$ cat config.mk
export PLATFORM = asap7
export DESIGN_NAME = pipe_scheduler
export DESIGN_NICKNAME = d
export VERILOG_FILES = /design/src/rtl/pipe_scheduler.sv
export SDC_FILE = /design/constraint.sdc
export NUM_CORES = 1
export LEC_CHECK = 0
export BUFFER_PORTS_ARGS = -buffer_cell BUFx4_ASAP7_75t_R
export CORE_MARGIN = 0.5
export CORE_UTILIZATION = 46
export CORNER = BC
export DETAILED_ROUTE_END_ITERATION = 8
export PLACE_DENSITY = 0.73
export REMOVE_ABC_BUFFERS = 1
export SYNTH_ARGS = -nofsm -noshare
export SYNTH_HDL_FRONTEND = slang
export SYNTH_SLANG_ARGS = --single-unit
$ cat constraint.sdc
# times in ps, capacitances in fF
create_clock -name Clock -period 237 [get_ports Clock]
set_clock_uncertainty 5 [all_clocks]
set_input_delay 35.55 -clock Clock [delete_from_list [all_inputs] [get_ports Clock]]
set_output_delay 35.55 -clock Clock [all_outputs]
set_load 1 [all_outputs]
$ cat src/rtl/pipe_scheduler.sv
// Game-level scheduler for the scrolling pipe field: IDLE/PLAY/OVER FSM, scroll strobes, pipe spawning and score.
// Optional macro DIFFICULTY_RAMP_EN: shrink spawn spacing every LEVEL_PIPES spawns, down to MIN_SPACING.
module pipe_scheduler #(
  parameter int GAP_H        = 3,
  parameter int INIT_SPACING = 12,
  parameter int MIN_SPACING  = 6,
  parameter int LEVEL_PIPES  = 4,
  parameter int BIRD_COL     = 2
) (
  input  logic        Clock,
  input  logic        Reset,
  input  logic        tick,
  input  logic        start,
  input  logic        collision,
  output logic        scroll_en,
  output logic [15:0] pipe_col,
  output logic        spawn,
  output logic        pipes_clear,
  output logic        playing,
  output logic        game_over,
  output logic [7:0]  score
);

  typedef enum logic [1:0] {
    S_IDLE = 2'd0,
    S_PLAY = 2'd1,
    S_OVER = 2'd2
  } state_t;

  localparam logic [15:0] LFSR_SEED = 16'hACE1;
  localparam logic [3:0]  INIT_SP   = 4'(INIT_SPACING);

  state_t      state_q, state_d;
  logic [15:0] lfsr_q, lfsr_d;
  logic        scroll_en_q, scroll_en_d;
  logic        spawn_q, spawn_d;
  logic [15:0] pipe_col_q, pipe_col_d;
  logic [3:0]  spacing_cnt_q, spacing_cnt_d;
  logic [15:0] marker_q, marker_d;
  logic [7:0]  score_q, score_d;
  logic [3:0]  spacing_cur;

`ifdef DIFFICULTY_RAMP_EN
  localparam logic [3:0] MIN_SP   = 4'(MIN_SPACING);
  localparam logic [3:0] LEVEL_N  = 4'(LEVEL_PIPES);
  logic [3:0] spacing_q, spacing_d;
  logic [3:0] level_cnt_q, level_cnt_d;
  logic [3:0] level_next;
  assign spacing_cur = spacing_q;
`else
  assign spacing_cur = INIT_SP;
`endif

  // Gap start is folded back into range so the opening never wraps past row 15.
  function automatic logic [15:0] gap_pattern(input logic [3:0] seed);
    logic [15:0] pat;
    int          g;
    g = int'(seed);
    if (g > 16 - GAP_H) g = g - (16 - GAP_H);
    for (int i = 0; i < 16; i++) begin
      pat[i] = !((i >= g) && (i < g + GAP_H));
    end
    return pat;
  endfunction

  function automatic logic [7:0] sat_inc(input logic [7:0] v);
    return (v == 8'hFF) ? v : v + 8'd1;
  endfunction

  always_comb begin
    state_d       = state_q;
    lfsr_d        = {lfsr_q[0] ^ lfsr_q[2] ^ lfsr_q[3] ^ lfsr_q[5], lfsr_q[15:1]};
    scroll_en_d   = 1'b0;
    spawn_d       = 1'b0;
    pipe_col_d    = 16'h0000;
    spacing_cnt_d = spacing_cnt_q;
    marker_d      = marker_q;
    score_d       = score_q;
`ifdef DIFFICULTY_RAMP_EN
    spacing_d     = spacing_q;
    level_cnt_d   = level_cnt_q;
    level_next    = level_cnt_q + 4'd1;
`endif
    case (state_q)
      S_IDLE: begin
        if (start) begin
          state_d       = S_PLAY;
          score_d       = 8'd0;
          spacing_cnt_d = 4'd0;
          marker_d      = 16'h0000;
`ifdef DIFFICULTY_RAMP_EN
          spacing_d     = INIT_SP;
          level_cnt_d   = 4'd0;
`endif
        end
      end
      S_PLAY: begin
        if (collision) begin
          state_d = S_OVER;
        end else if (tick) begin
          scroll_en_d = 1'b1;
          if (spacing_cnt_q == 4'd0) begin
            spawn_d       = 1'b1;
            pipe_col_d    = gap_pattern(lfsr_q[3:0]);
            spacing_cnt_d = spacing_cur - 4'd1;
`ifdef DIFFICULTY_RAMP_EN
            // Spacing change only takes effect at the following reload.
            if (level_next == LEVEL_N) begin
              level_cnt_d = 4'd0;
              if (spacing_q > MIN_SP) spacing_d = spacing_q - 4'd1;
            end else begin
              level_cnt_d = level_next;
            end
`endif
          end else begin
            spacing_cnt_d = spacing_cnt_q - 4'd1;
          end
          // Marker mirrors the field, so the score moves on the same edge as the strobe.
          marker_d = {marker_q[14:0], spawn_d};
          if (marker_d[BIRD_COL]) score_d = sat_inc(score_q);
        end
      end
      S_OVER: begin
        if (start) state_d = S_IDLE;
      end
      default: state_d = S_IDLE;
    endcase
  end

  always_ff @(posedge Clock) begin
    if (Reset) begin
      state_q       <= S_IDLE;
      lfsr_q        <= LFSR_SEED;
      scroll_en_q   <= 1'b0;
      spawn_q       <= 1'b0;
      pipe_col_q    <= 16'h0000;
      spacing_cnt_q <= 4'd0;
      marker_q      <= 16'h0000;
      score_q       <= 8'd0;
`ifdef DIFFICULTY_RAMP_EN
      spacing_q     <= INIT_SP;
      level_cnt_q   <= 4'd0;
`endif
    end else begin
      state_q       <= state_d;
      lfsr_q        <= lfsr_d;
      scroll_en_q   <= scroll_en_d;
      spawn_q       <= spawn_d;
      pipe_col_q    <= pipe_col_d;
      spacing_cnt_q <= spacing_cnt_d;
      marker_q      <= marker_d;
      score_q       <= score_d;
`ifdef DIFFICULTY_RAMP_EN
      spacing_q     <= spacing_d;
      level_cnt_q   <= level_cnt_d;
`endif
    end
  end

  assign scroll_en   = scroll_en_q;
  assign spawn       = spawn_q;
  assign pipe_col    = pipe_col_q;
  assign score       = score_q;
  assign pipes_clear = (state_q == S_IDLE);
  assign playing     = (state_q == S_PLAY);
  assign game_over   = (state_q == S_OVER);

endmodule

* After elaboration in Yosys (flattened, before gate mapping) *
Cells that the tools add are included.

cells by class
  multipliers = 0
  muxes and demuxes = 26
  bitwise operators = 6
  magnitude comparators = 33
  divide/modulo/power cells = 0
  equal/unequal tests = 10
  shift-type cells = 0
  add/subtract/negate cells = 4
  reductions and logical operators = 41

operators with widths
  kind                                                         number
  >= comparator 5 x 32 -> 1 bit (first input constant)         8
  less-than comparator 5 x 32 -> 1 bit (first input constant)  8
  two-way mux 32 bit                                           5
  >= comparator 4 x 32 -> 1 bit (first input constant)         4
  less-than comparator 4 x 32 -> 1 bit (first input constant)  4
  >= comparator 3 x 32 -> 1 bit (first input constant)         2
  less-than comparator 3 x 32 -> 1 bit (first input constant)  2
  two-way mux 8 bit                                            5
  adder 32 x 3 -> 32 bit (second input constant)               1
  >= comparator 1 x 32 -> 1 bit (first input constant)         1
  >= comparator 2 x 32 -> 1 bit (first input constant)         1
  less-than comparator 1 x 32 -> 1 bit (first input constant)  1
  less-than comparator 2 x 32 -> 1 bit (first input constant)  1
  logical AND 1 bit                                            16
  logical NOT 1 bit                                            16
  two-way mux 4 bit                                            4
  one-hot mux 8 bit (2 select lines)                           1
  two-way mux 2 bit                                            6
  inequality test 2 bit (second input constant)                6
  adder 8 x 1 -> 8 bit (second input constant)                 1
  equality test 8 bit (second input constant)                  1
  one-hot mux 4 bit (2 select lines)                           1
  one-hot mux 2 bit (3 select lines)                           1
  AND reduction 6 bit                                          1
  18 further kinds                                             23

word-level totals
  input port bits = 5
  memories kept = 0
  bits in latches = 0
  flip-flop bits (word level) = 50
  memory bits (writable) = 0
  word-level logic and storage cells = 128
  ROM bits = 0
  output and inout port bits = 29

* Depth between registers and ports, before layout *
Gate-level depths: netlist of run 1.

  depth after elaboration = 10
  mapped depth = 6

* Worst setup path before layout of run 1 *
No wires, ideal clock.

  path kind = register to register
  start point = register score_q[0], in the netlist score[0]
  end point = register score_q[5], in the netlist score[5]
  stages on the path, launching flop included = 6
  path slack = 33.8 ps
  library setup time = 15.2 ps
  path buffers = 0
  arrival = 183.0 ps
  data required time = 216.8 ps
  period minus slack after synthesis = 203.2 ps
  cell sequence = DFFHQNx1 -> OR4x2 -> OR5x1 -> NAND3x1 -> OR2x2 -> AND3x2

on the way
  longest elaborated chain between the ends = 6

RTL lines
  item                                line  RTL
  start, declared                     40    logic [7:0] score_q, score_d;
  start signal, assigned              152   score_q <= score_d;
  adder 8 x 1 -> 8 bit                67    return (v == 8'hFF) ? v : v + 8'd1;
  two-way mux 8 bit                   67
  two-way mux 8 bit                   120   if (marker_d[BIRD_COL]) score_d = sat_inc(score_q);
  two-way mux 8 bit                   100   end else if (tick) begin
  two-way mux 8 bit                   98    if (collision) begin
  one-hot mux 8 bit (2 select lines)  84    case (state_q)

Parallel ways exist; a longest one is shown, timed or not. The select of a mux whose other input is x is not followed.
A chain may end at the register's enable or synchronous reset.

* Worst setup path after layout of run 1 *
  start point = register score_q[2], in the netlist score[2]
  end point = register score_q[5], in the netlist score[5]

The elaborated chain is that of the path after synthesis.

==> summary.md, run 1 <==
| Metric | Value |
|---|---|
| CP Cell Sequence | `OR4x2 > OR5x1 > NAND3x1 > OR2x2 > AND3x2` |
| WP data arrival | `232 ps` |
| Syn Area/Cell | `0.135 µm²` |
| Synth Instances | `210` |
| Hold WS | `4.38 ps` |
| Yosys top cell area share | `51.3%` |
| Cts bufs inserted | `5` |
| Final HPWL DP | `281 µm` |
| Cell Area, Synth | `28.4 µm²` |
| Crit-path max FO | `5` |
| Synth warn | `1` |
| Area growth from synthesis to final layout | `19.6%` |
| Number of DRC markers in iteration 0 | `29` |
| GRT overflow | `0` |
| Number of setup buffers added after CTS | `0` |
| Post-CTS sizing | `0` |
| Post-synth cell types | `29` |
| FP Rows | `28` |
| Yosys top cell by area | `DFFHQNx1` |
| Initial cell density of the core | `48.4%` |
| Fraction of the mapped netlist area in simple logic gates | `22.5%` |
| Vias in the first global route | `1,540` |
| Final slew viol count | `0` |
| Main combinational cell family by area after synthesis | `simple AND/OR/NAND/NOR gates` |
| Worst-case reg-to-reg path depth | `5` |
| Final core utilization | `57.9%` |
| Crit Path Category | `flip-flop to flip-flop` |
| Clk pin slew, worst setup/hold paths | `34 ps` |
| N_diodes | `0` |
| Status | `finished, final reports clean` |
| CTS Root Cell | `BUFx2` |
| DR pass1 iterations | `3` |
| Longest Clk Path Bufs | `2` |
| Prevailing post-synth register cell | `DFFHQNx1` |
| Hold buffer count at cts | `0` |
| Core footprint | `58.8 µm²` |
| Final hold violation count | `0` |
| Hold WC Path Type | `primary input to flip-flop` |
| Slew HR | `80.3%` |
| Nets | `251` |
| Io pins | `34` |
| Pwr dens | `16,100 nW/µm²` |
| WP depth | `5` |
| Setup tns final | `0 ps` |
| Vias per cell | `5.53` |
| Adder-Cell Fraction of Synth Area | `0%` |
| Min Tclk post-route | `203 ps` |
| Worst r2r dst | `score[5]$_SDFFE_PP0P_` |
| Placed insts | `295` |
| Drt drc | `0` |
| Ys async rst share | `0%` |
| Most frequent cells in the layout | `DFFHQNx1, INVx1, BUFx4` |
| Seq/Total Area, Yosys | `51.3%` |
| Compound-cell area share of the yosys netlist | `16.3%` |
| Storage cell area | `14.6 µm²` |
| Worst Setup End Kind | `flip-flop` |
| Pleak | `21.9 nW` |
| Total Die Area | `78.5 µm²` |
| Xor/xnor share of the synthesized area | `1.69%` |
| Wire per inst | `1.23 µm` |
| Fillers | `309` |
| Final Instance Count excl. Fillers | `303` |
| Period Utilization, post-route | `85.8%` |
| Die W | `8.86 µm` |
| Vias | `1,677` |
| First-pass GRT wire length | `635 µm` |
| Final setup fails | `0` |
| Crit start category | `flip-flop` |
| Unrepaired setup endpoints after global routing | `false` |
| Commonest non-fill, non-tap cell in the layout | `DFFHQNx1` |
| Setup slack, reg-to-reg | `34 ps` |
| Critical Path RT | `266 ps` |
| Kind of cell adding the most delay to the critical path | `simple AND/OR/NAND/NOR gates` |
| DIE HEIGHT | `8.86 µm` |
| Worst Setup EP | `score[5]$_SDFFE_PP0P_` |
| H-tree Lvls | `2` |
| Fmax achieved | `4910 MHz` |
| Worst-margin pin slew | `63.0 ps` |
| Pin count of the biggest net entering global routing | `20` |
| Maximum VDD drop | `4.13 mV` |
| Leading post-synthesis cells by cell area | `DFFHQNx1, INVx1, NAND2x1` |
| Yosys reg bits | `50` |
| Share of layout cells above drive strength 1 | `36.4%` |
| Global Route Usage Sum | `6.42%` |
| Slowest cell on the critical path | `DFFHQNx1` |
| CP Buf/Inv Count | `0` |
| Detailed-route wire length | `373 µm` |
| Skew-Pair Late Insertion Delay | `43 ps` |
| Port Buffers | `33` |
| Max Cap Viol | `0` |
| Tot Pwr | `0.000547 W` |
| Footprint of the multi-input gates | `11.5 µm²` |
| Clock sinks | `50` |
| Reg-to-Reg Start | `score[2]$_SDFFE_PP0P_` |
| CP Launch Point | `score[2]$_SDFFE_PP0P_` |
| Routability cong. | `0.487` |
| Largest stage delay on the critical path | `48 ps` |
| CTS tree | `done` |
| Routed Antenna Nets | `0` |
-- synth_stat cells (all sizes together), types with 2 or more instances --
library cell	number
OAI21	2
NOR2	13
OR5	2
AND3	9
DFFHQN	50
AOI21	5
OR4	3
OR2	4
OA211	7
AO21	9
OR3	10
NAND2	16
XNOR2	2
AND2	10
OA21	13
BUF	7
INV	41
-- layout make-up --
type	instances	share of cell area, %
Sequential cell	50	42.9
Tap cell	56	4.80
Inverter	41	5.32
Multi-Input combinational cell	112	33.8
Clock buffer	6	1.41
Clock inverter	2	1.16
Timing Repair Buffer	36	10.7
-- power by group --
| group | internal [W] | switching [W] | total (W) |
|---|---|---|---|
| clock | 0.0000462 | 0.000107 | 0.000154 |
| combinational | 0.0000284 | 0.0000256 | 0.0000540 |
| sequential | 0.000329 | 0.0000103 | 0.000339 |
| total | 0.000403 | 0.000143 | 0.000547 |
-- routing by layer --
metal	track usage, %	vias up	wire length, µm
M7	0	-	0
M6	0	0	0
M5	2.71	0	14
M4	3.07	22	34
M3	10.8	78	159
M2	15.2	837	165
M1	-	740	-
-- how the worst min path moves through the flow --
stage / start / slack, ps / endpoint / cells after the start
global placement: lfsr_q[7]$_SDFF_PP1_ / 26 / lfsr_q[6]$_SDFF_PP1_ / 1
CTS: Reset / 4 / state_q[1]$_SDFFE_PP0P_ / 2
floorplan: Reset / 25 / state_q[1]$_SDFFE_PP0P_ / 1
finish: Reset / 4 / state_q[1]$_SDFFE_PP0P_ / 2
global route: Reset / 3 / state_q[1]$_SDFFE_PP0P_ / 2
detailed placement: lfsr_q[6]$_SDFF_PP1_ / 26 / lfsr_q[5]$_SDFF_PP1_ / 1
-- per-stage QoR --
stage | instance area, µm² | worst slack, ps
after floorplan | 27.9 | 33.8
after global placement | 33.1 | 40.1
after detailed placement | 33.1 | 36.5
after CTS | 34.0 | 35.1
after global routing | 34.0 | 30.3
final | 34.0 | 33.5
-- worst reg2reg max path: stages (launching register included) --
cell and delay (ps):
DFFHQNx1 48, OR4x2 40, OR5x1 40, NAND3x1 23, OR2x2 20, AND3x2 20
-- flip-flops by register name, summed over array words and instances, names as in the netlist --
register / flops
lfsr_q: 16
marker_q: 2
pipe_col: 16
score: 8
scroll_en: 1
spacing_cnt_q: 4
spawn: 1
state_q: 2
-- logic make-up after synthesis --
logic type / count (synthesis)
buffers and inverters: 48
and+or+nand+nor: 68
DFF: 50
AOI/OAI and AO/OA: 41
xor gates and xnor gates: 3
Note: power is estimated with default switching activity, not from simulation.
==> run 2, diff against run 1 <==
PLACE_DENSITY = unset   (was 0.73)
PLACE_DENSITY_LB_ADDON = 0.12   (was unset)
==> summary.md, run 2 (synthesis gave the netlist of run 1 again) <==
| Metric | Value |
|---|---|
| Status | `finished, final reports clean` |
| Unrepaired setup endpoints after global routing | `false` |
| Longest Clk Path Bufs | `2 (unchanged)` |
| Clk pin slew, worst setup/hold paths | `31 ps (-3 ps)` |
| Pwr dens | `17,100 nW/µm² (+6.3%)` |
| M4 WL | `26 µm (-24%)` |
| CP Launch Point | `score[0]$_SDFFE_PP0P_` |
| DR pass1 iterations | `2 (-1)` |
| Critical Path RT | `264 ps (about the same)` |
| Wire per inst | `1.26 µm (+2.3%)` |
| Vias in the first global route | `1,542 (+0.13%)` |
| Io pins | `34 (unchanged)` |
| Final setup fails | `0 (unchanged)` |
| Fmax achieved | `4650 MHz (-5.4%)` |
| Area growth from synthesis to final layout | `19.3%` |
| Pleak | `22.0 nW (+0.52%)` |
| Post-CTS sizing | `0 (unchanged)` |
| Routed Antenna Nets | `0 (unchanged)` |
| Final slew viol count | `0 (unchanged)` |
| Commonest non-fill, non-tap cell in the layout | `DFFHQNx1` |
| Worst Setup End Kind | `flip-flop` |
| Routed wire length on M3 | `156 µm (-1.9%)` |
| Hold WC Path Type | `primary input to flip-flop` |
| DIE HEIGHT | `8.86 µm (unchanged)` |
| CP Cell Sequence | `OR4x2 > OR5x1 > NAND3x1 > OR2x2 > AND3x2` |
| Number of setup buffers added after CTS | `0 (unchanged)` |
| Largest stage delay on the critical path | `56 ps (+8 ps)` |
| Slew HR | `79.4% (-0.95 points)` |
| Tot Pwr | `0.000580 W (+6.1%)` |
| Die W | `8.86 µm (unchanged)` |
| Worst-margin pin slew | `66.1 ps (+3.03 ps)` |
| H-tree Lvls | `2 (unchanged)` |
| Vias | `1,691 (+0.83%)` |
| Final HPWL DP | `280 µm (-0.25%)` |
| Fillers | `316 (+2.3%)` |
| Most frequent cells in the layout | `DFFHQNx1, INVx1, BUFx4` |
| Drt drc | `0 (unchanged)` |
| Pin count of the biggest net entering global routing | `20 (unchanged)` |
| Setup tns final | `0 ps (unchanged)` |
| Routed M2 length | `180 µm (+9.1%)` |
| Number of DRC markers in iteration 0 | `21 (-28%)` |
| Slowest cell on the critical path | `DFFHQNx1` |
| Reg-to-Reg Start | `score[0]$_SDFFE_PP0P_` |
| Clock sinks | `50 (unchanged)` |
| Vias per cell | `5.62 (+1.5%)` |
| Maximum VDD drop | `4.65 mV (+13%)` |
| Port Buffers | `33 (unchanged)` |
| CTS tree | `done` |
| Min-delay src | `Reset` |
| WP data arrival | `243 ps (+10 ps)` |
| Routability cong. | `0.532 (+9.4%)` |
| Initial cell density of the core | `48.4% (unchanged)` |
| First-pass GRT wire length | `654 µm (+3.0%)` |
| Crit start category | `flip-flop` |
| FP Rows | `28 (unchanged)` |
| GRT overflow | `0 (unchanged)` |
| Final hold violation count | `0 (unchanged)` |
| Max Cap Viol | `0 (unchanged)` |
| Crit Path Category | `flip-flop to flip-flop` |
| Crit-path max FO | `7 (+2)` |
| Cts bufs inserted | `5 (unchanged)` |
| Hold buffer count at cts | `0 (unchanged)` |
| Share of layout cells above drive strength 1 | `35.9% (-0.52 points)` |
| Nets | `250 (-0.40%)` |
| Kind of cell adding the most delay to the critical path | `simple AND/OR/NAND/NOR gates` |
| Min Tclk post-route | `215 ps (+11.7 ps)` |
| CTS Root Cell | `BUFx2` |
| Period Utilization, post-route | `90.8% (+4.9 points)` |
| Total Die Area | `78.5 µm² (unchanged)` |
| Detailed-route wire length | `379 µm (+1.6%)` |
| Core footprint | `58.8 µm² (unchanged)` |
| Skew-Pair Late Insertion Delay | `41 ps (-2 ps)` |
| N_diodes | `0 (unchanged)` |
| CP Buf/Inv Count | `0 (unchanged)` |
| Global Route Usage Sum | `6.44% (+0.027 points)` |
==> run 2: worst paths after layout <==
check / end / slack (ps) / depth (start not counted)
setup / recovery: score[5]$_SDFFE_PP0P_ / 22 / 5
hold / removal: state_q[1]$_SDFFE_PP0P_ / 6 / 2
setup reg to reg: score[5]$_SDFFE_PP0P_ / 22 / 5
hold reg to reg: lfsr_q[7]$_SDFF_PP1_ / 27 / 1
==> run 2: cell type report <==
cell class                 count  area [µm²]  share of cell area, %
sequential                    50        14.6                   43.0
clock buffer                   7       0.875                   2.58
tap                           56        1.63                   4.81
timing repair buffer          35        3.54                   10.4
multi-input combinational    112        11.5                   33.9
inverter                      41        1.81                   5.33
==> run 2: per-stage QoR <==
step	instance area, µm²	setup WS [ps]	cells	hold WS, ps	util, %
4_1_cts	33.9	23.7	301	5.75	57.7
5_1_grt	33.9	17.0	301	3.94	57.7
3_5_place_dp	33.1	25.3	294	25.7	56.2
2_1_floorplan	27.9	33.8	203	25.3	-
6_report	33.9	21.8	301	5.90	57.7
3_3_place_gp	33.1	28.7	294	25.6	56.2
==> run 2: worst reg2reg max path: cells and delay by family, from the launching register on <==
family           cells  stage delay (ps)
AND/OR/NAND/NOR      5              146
flip-flops           1               56
==> run 2: metal layers <==
layer / share of wire (%) / global-route usage (%)
M2: 47 / 16.8
M3: 41 / 10.2
M4: 6.9 / 2.60
M5: 4.0 / 2.38
M6: 0 / 0
M7: 0 / 0
==> run 2: power by group <==
part / switching [W] / leakage (nW) / internal [W] / total [W]
sequential: 0.0000104 / 7.98 / 0.000329 / 0.000339
combinational: 0.0000256 / 13.3 / 0.0000284 / 0.0000541
clock: 0.0000964 / 0.718 / 0.0000903 / 0.000187
total: 0.000132 / 22.0 / 0.000447 / 0.000580
==> run 3, diff against run 2 <==
RECOVER_POWER = 100   (was unset)
clock period = 240 ps   (was 237 ps; I/O delays follow)
==> summary.md, run 3 (synthesis gave the netlist of run 1 again) <==
| Metric | Value |
|---|---|
| CTS Root Cell | `BUFx2` |
| Period Utilization, post-route | `88.8% (-2.0 points)` |
| Share of layout cells above drive strength 1 | `35.4% (-0.55 points)` |
| Die W | `8.86 µm (unchanged)` |
| Worst Setup EP | `score[5]$_SDFFE_PP0P_` |
| Hold WC Path Type | `primary input to flip-flop` |
| GRT overflow | `0 (unchanged)` |
| Most frequent cells in the layout | `DFFHQNx1, INVx1, BUFx4` |
| Crit Path Category | `flip-flop to flip-flop` |
| FP Rows | `28 (unchanged)` |
| Setup slack, reg-to-reg | `27 ps (+5 ps)` |
| DIE HEIGHT | `8.86 µm (unchanged)` |
| Vias in the first global route | `1,513 (-1.9%)` |
| Status | `finished, final reports clean` |
| Final setup fails | `0 (unchanged)` |
| DR pass1 iterations | `3 (+1)` |
| Pwr dens | `17,500 nW/µm² (+2.3%)` |
| Crit-path max FO | `6 (-1)` |
| H-tree Lvls | `2 (unchanged)` |
| CP Launch Point | `score[1]$_SDFFE_PP0P_` |
| Routed Antenna Nets | `0 (unchanged)` |
| Area growth from synthesis to final layout | `19.2% (about the same)` |
| Initial cell density of the core | `48.4% (unchanged)` |
| Pin count of the biggest net entering global routing | `20 (unchanged)` |
| Vias | `1,728 (+2.2%)` |
| Clk pin slew, worst setup/hold paths | `33 ps (+2 ps)` |
| Final slew viol count | `0 (unchanged)` |
| Drt drc | `0 (unchanged)` |
| Longest Clk Path Bufs | `2 (unchanged)` |
| Final Instance Count excl. Fillers | `302 (+0.33%)` |
| Number of setup buffers added after CTS | `0 (unchanged)` |
| Detailed-route wire length | `378 µm (-0.26%)` |
| Nets | `250 (unchanged)` |
| Worst-margin pin slew | `85.1 ps (+19.0 ps)` |
| Skew-Pair Late Insertion Delay | `42 ps (about the same)` |
| Total Die Area | `78.5 µm² (unchanged)` |
| Worst-case reg-to-reg path depth | `5 (unchanged)` |
| Placed insts | `294 (unchanged)` |
| Setup tns final | `0 ps (unchanged)` |
| Io pins | `34 (unchanged)` |
| Fmax achieved | `4690 MHz (+0.95%)` |
| Final HPWL DP | `278 µm (-0.82%)` |
| Worst Setup End Kind | `flip-flop` |
| Reg-to-Reg Start | `score[1]$_SDFFE_PP0P_` |
| Fillers | `312 (-1.3%)` |
| Slew HR | `73.4% (-5.9 points)` |
| Number of DRC markers in iteration 0 | `11 (-48%)` |
| Unrepaired setup endpoints after global routing | `false` |
| CTS tree | `done` |
| Commonest non-fill, non-tap cell in the layout | `DFFHQNx1` |
| Clock sinks | `50 (unchanged)` |
| Worst r2r dst | `score[5]$_SDFFE_PP0P_` |
| WP data arrival | `241 ps (about the same)` |
| Routability cong. | `0.517 (-3.0%)` |
| Wire per inst | `1.25 µm (-0.59%)` |
| Final core utilization | `57.7% (about the same)` |
| Final hold violation count | `0 (unchanged)` |
| Port Buffers | `33 (unchanged)` |
| Min-delay src | `Reset` |
| Critical Path RT | `268 ps (+4 ps)` |
| Max Cap Viol | `0 (unchanged)` |
| Vias per cell | `5.72 (+1.8%)` |
| Maximum VDD drop | `4.72 mV (+1.5%)` |
| Hold buffer count at cts | `0 (unchanged)` |
| Cts bufs inserted | `5 (unchanged)` |
| First-pass GRT wire length | `623 µm (-4.7%)` |
| Crit start category | `flip-flop` |
| Post-CTS sizing | `0 (unchanged)` |
| Pleak | `22.0 nW (-0.17%)` |
| Min Tclk post-route | `213 ps (-2.02 ps)` |
| N_diodes | `0 (unchanged)` |
| Global Route Usage Sum | `6.27% (-0.18 points)` |
| Core footprint | `58.8 µm² (unchanged)` |
[run 3: where the power goes]
group,total (W),switching (W),internal [W]
logic,0.0000532,0.0000254,0.0000278
registers,0.000335,0.00000987,0.000325
clock network,0.000205,0.000106,0.0000985
[run 3: area by class of cell]
type	instances	area (µm²)	share of cell area, %
clock buffer	7	0.919	2.71
multi-input combinational	112	11.4	33.5
inverter	41	1.79	5.29
tap	56	1.63	4.82
clock inverter	1	0.117	0.344
timing repair buffer	35	3.48	10.3
sequential	50	14.6	43.0
[run 3: worst min-delay path by stage]
| stage | end | cells after the start |
|---|---|---|
| finish | state_q[1]$_SDFFE_PP0P_ | 2 |
| floorplan | lfsr_q[10]$_SDFF_PP1_ | 1 |
| CTS | state_q[1]$_SDFFE_PP0P_ | 2 |
| global route | state_q[1]$_SDFFE_PP0P_ | 2 |
| global placement | lfsr_q[7]$_SDFF_PP1_ | 1 |
| detailed placement | lfsr_q[7]$_SDFF_PP1_ | 1 |
[run 3: worst max-delay path, stage by stage (launching register included)]
cell and delay (ps):
DFFHQNx1 54, OR4x2 41, OR5x1 40, NAND3x1 23
OR2x2 20, AND3x2 20
[run 3: per-layer routing]
| layer | wire [µm] | global-route usage (%) |
|---|---|---|
| M4 | 22 | 2.38 |
| M3 | 162 | 10.5 |
| M6 | 0 | 0 |
| M5 | 16 | 2.54 |
| M7 | 0 | 0 |
| M2 | 177 | 15.5 |
[run 3: stage by stage]
stage	power (W)	area (µm²)	worst slack, ps	hold slack [ps]
6_report	0.000592	33.9	26.8	7.22
5_1_grt	0.000606	33.9	23.3	7.08
4_1_cts	0.000596	34.1	29.7	4.93
3_5_place_dp	0.000400	33.1	31.8	25.7
3_3_place_gp	0.000401	33.1	33.9	25.7
2_1_floorplan	0.000386	27.9	36.8	25.4
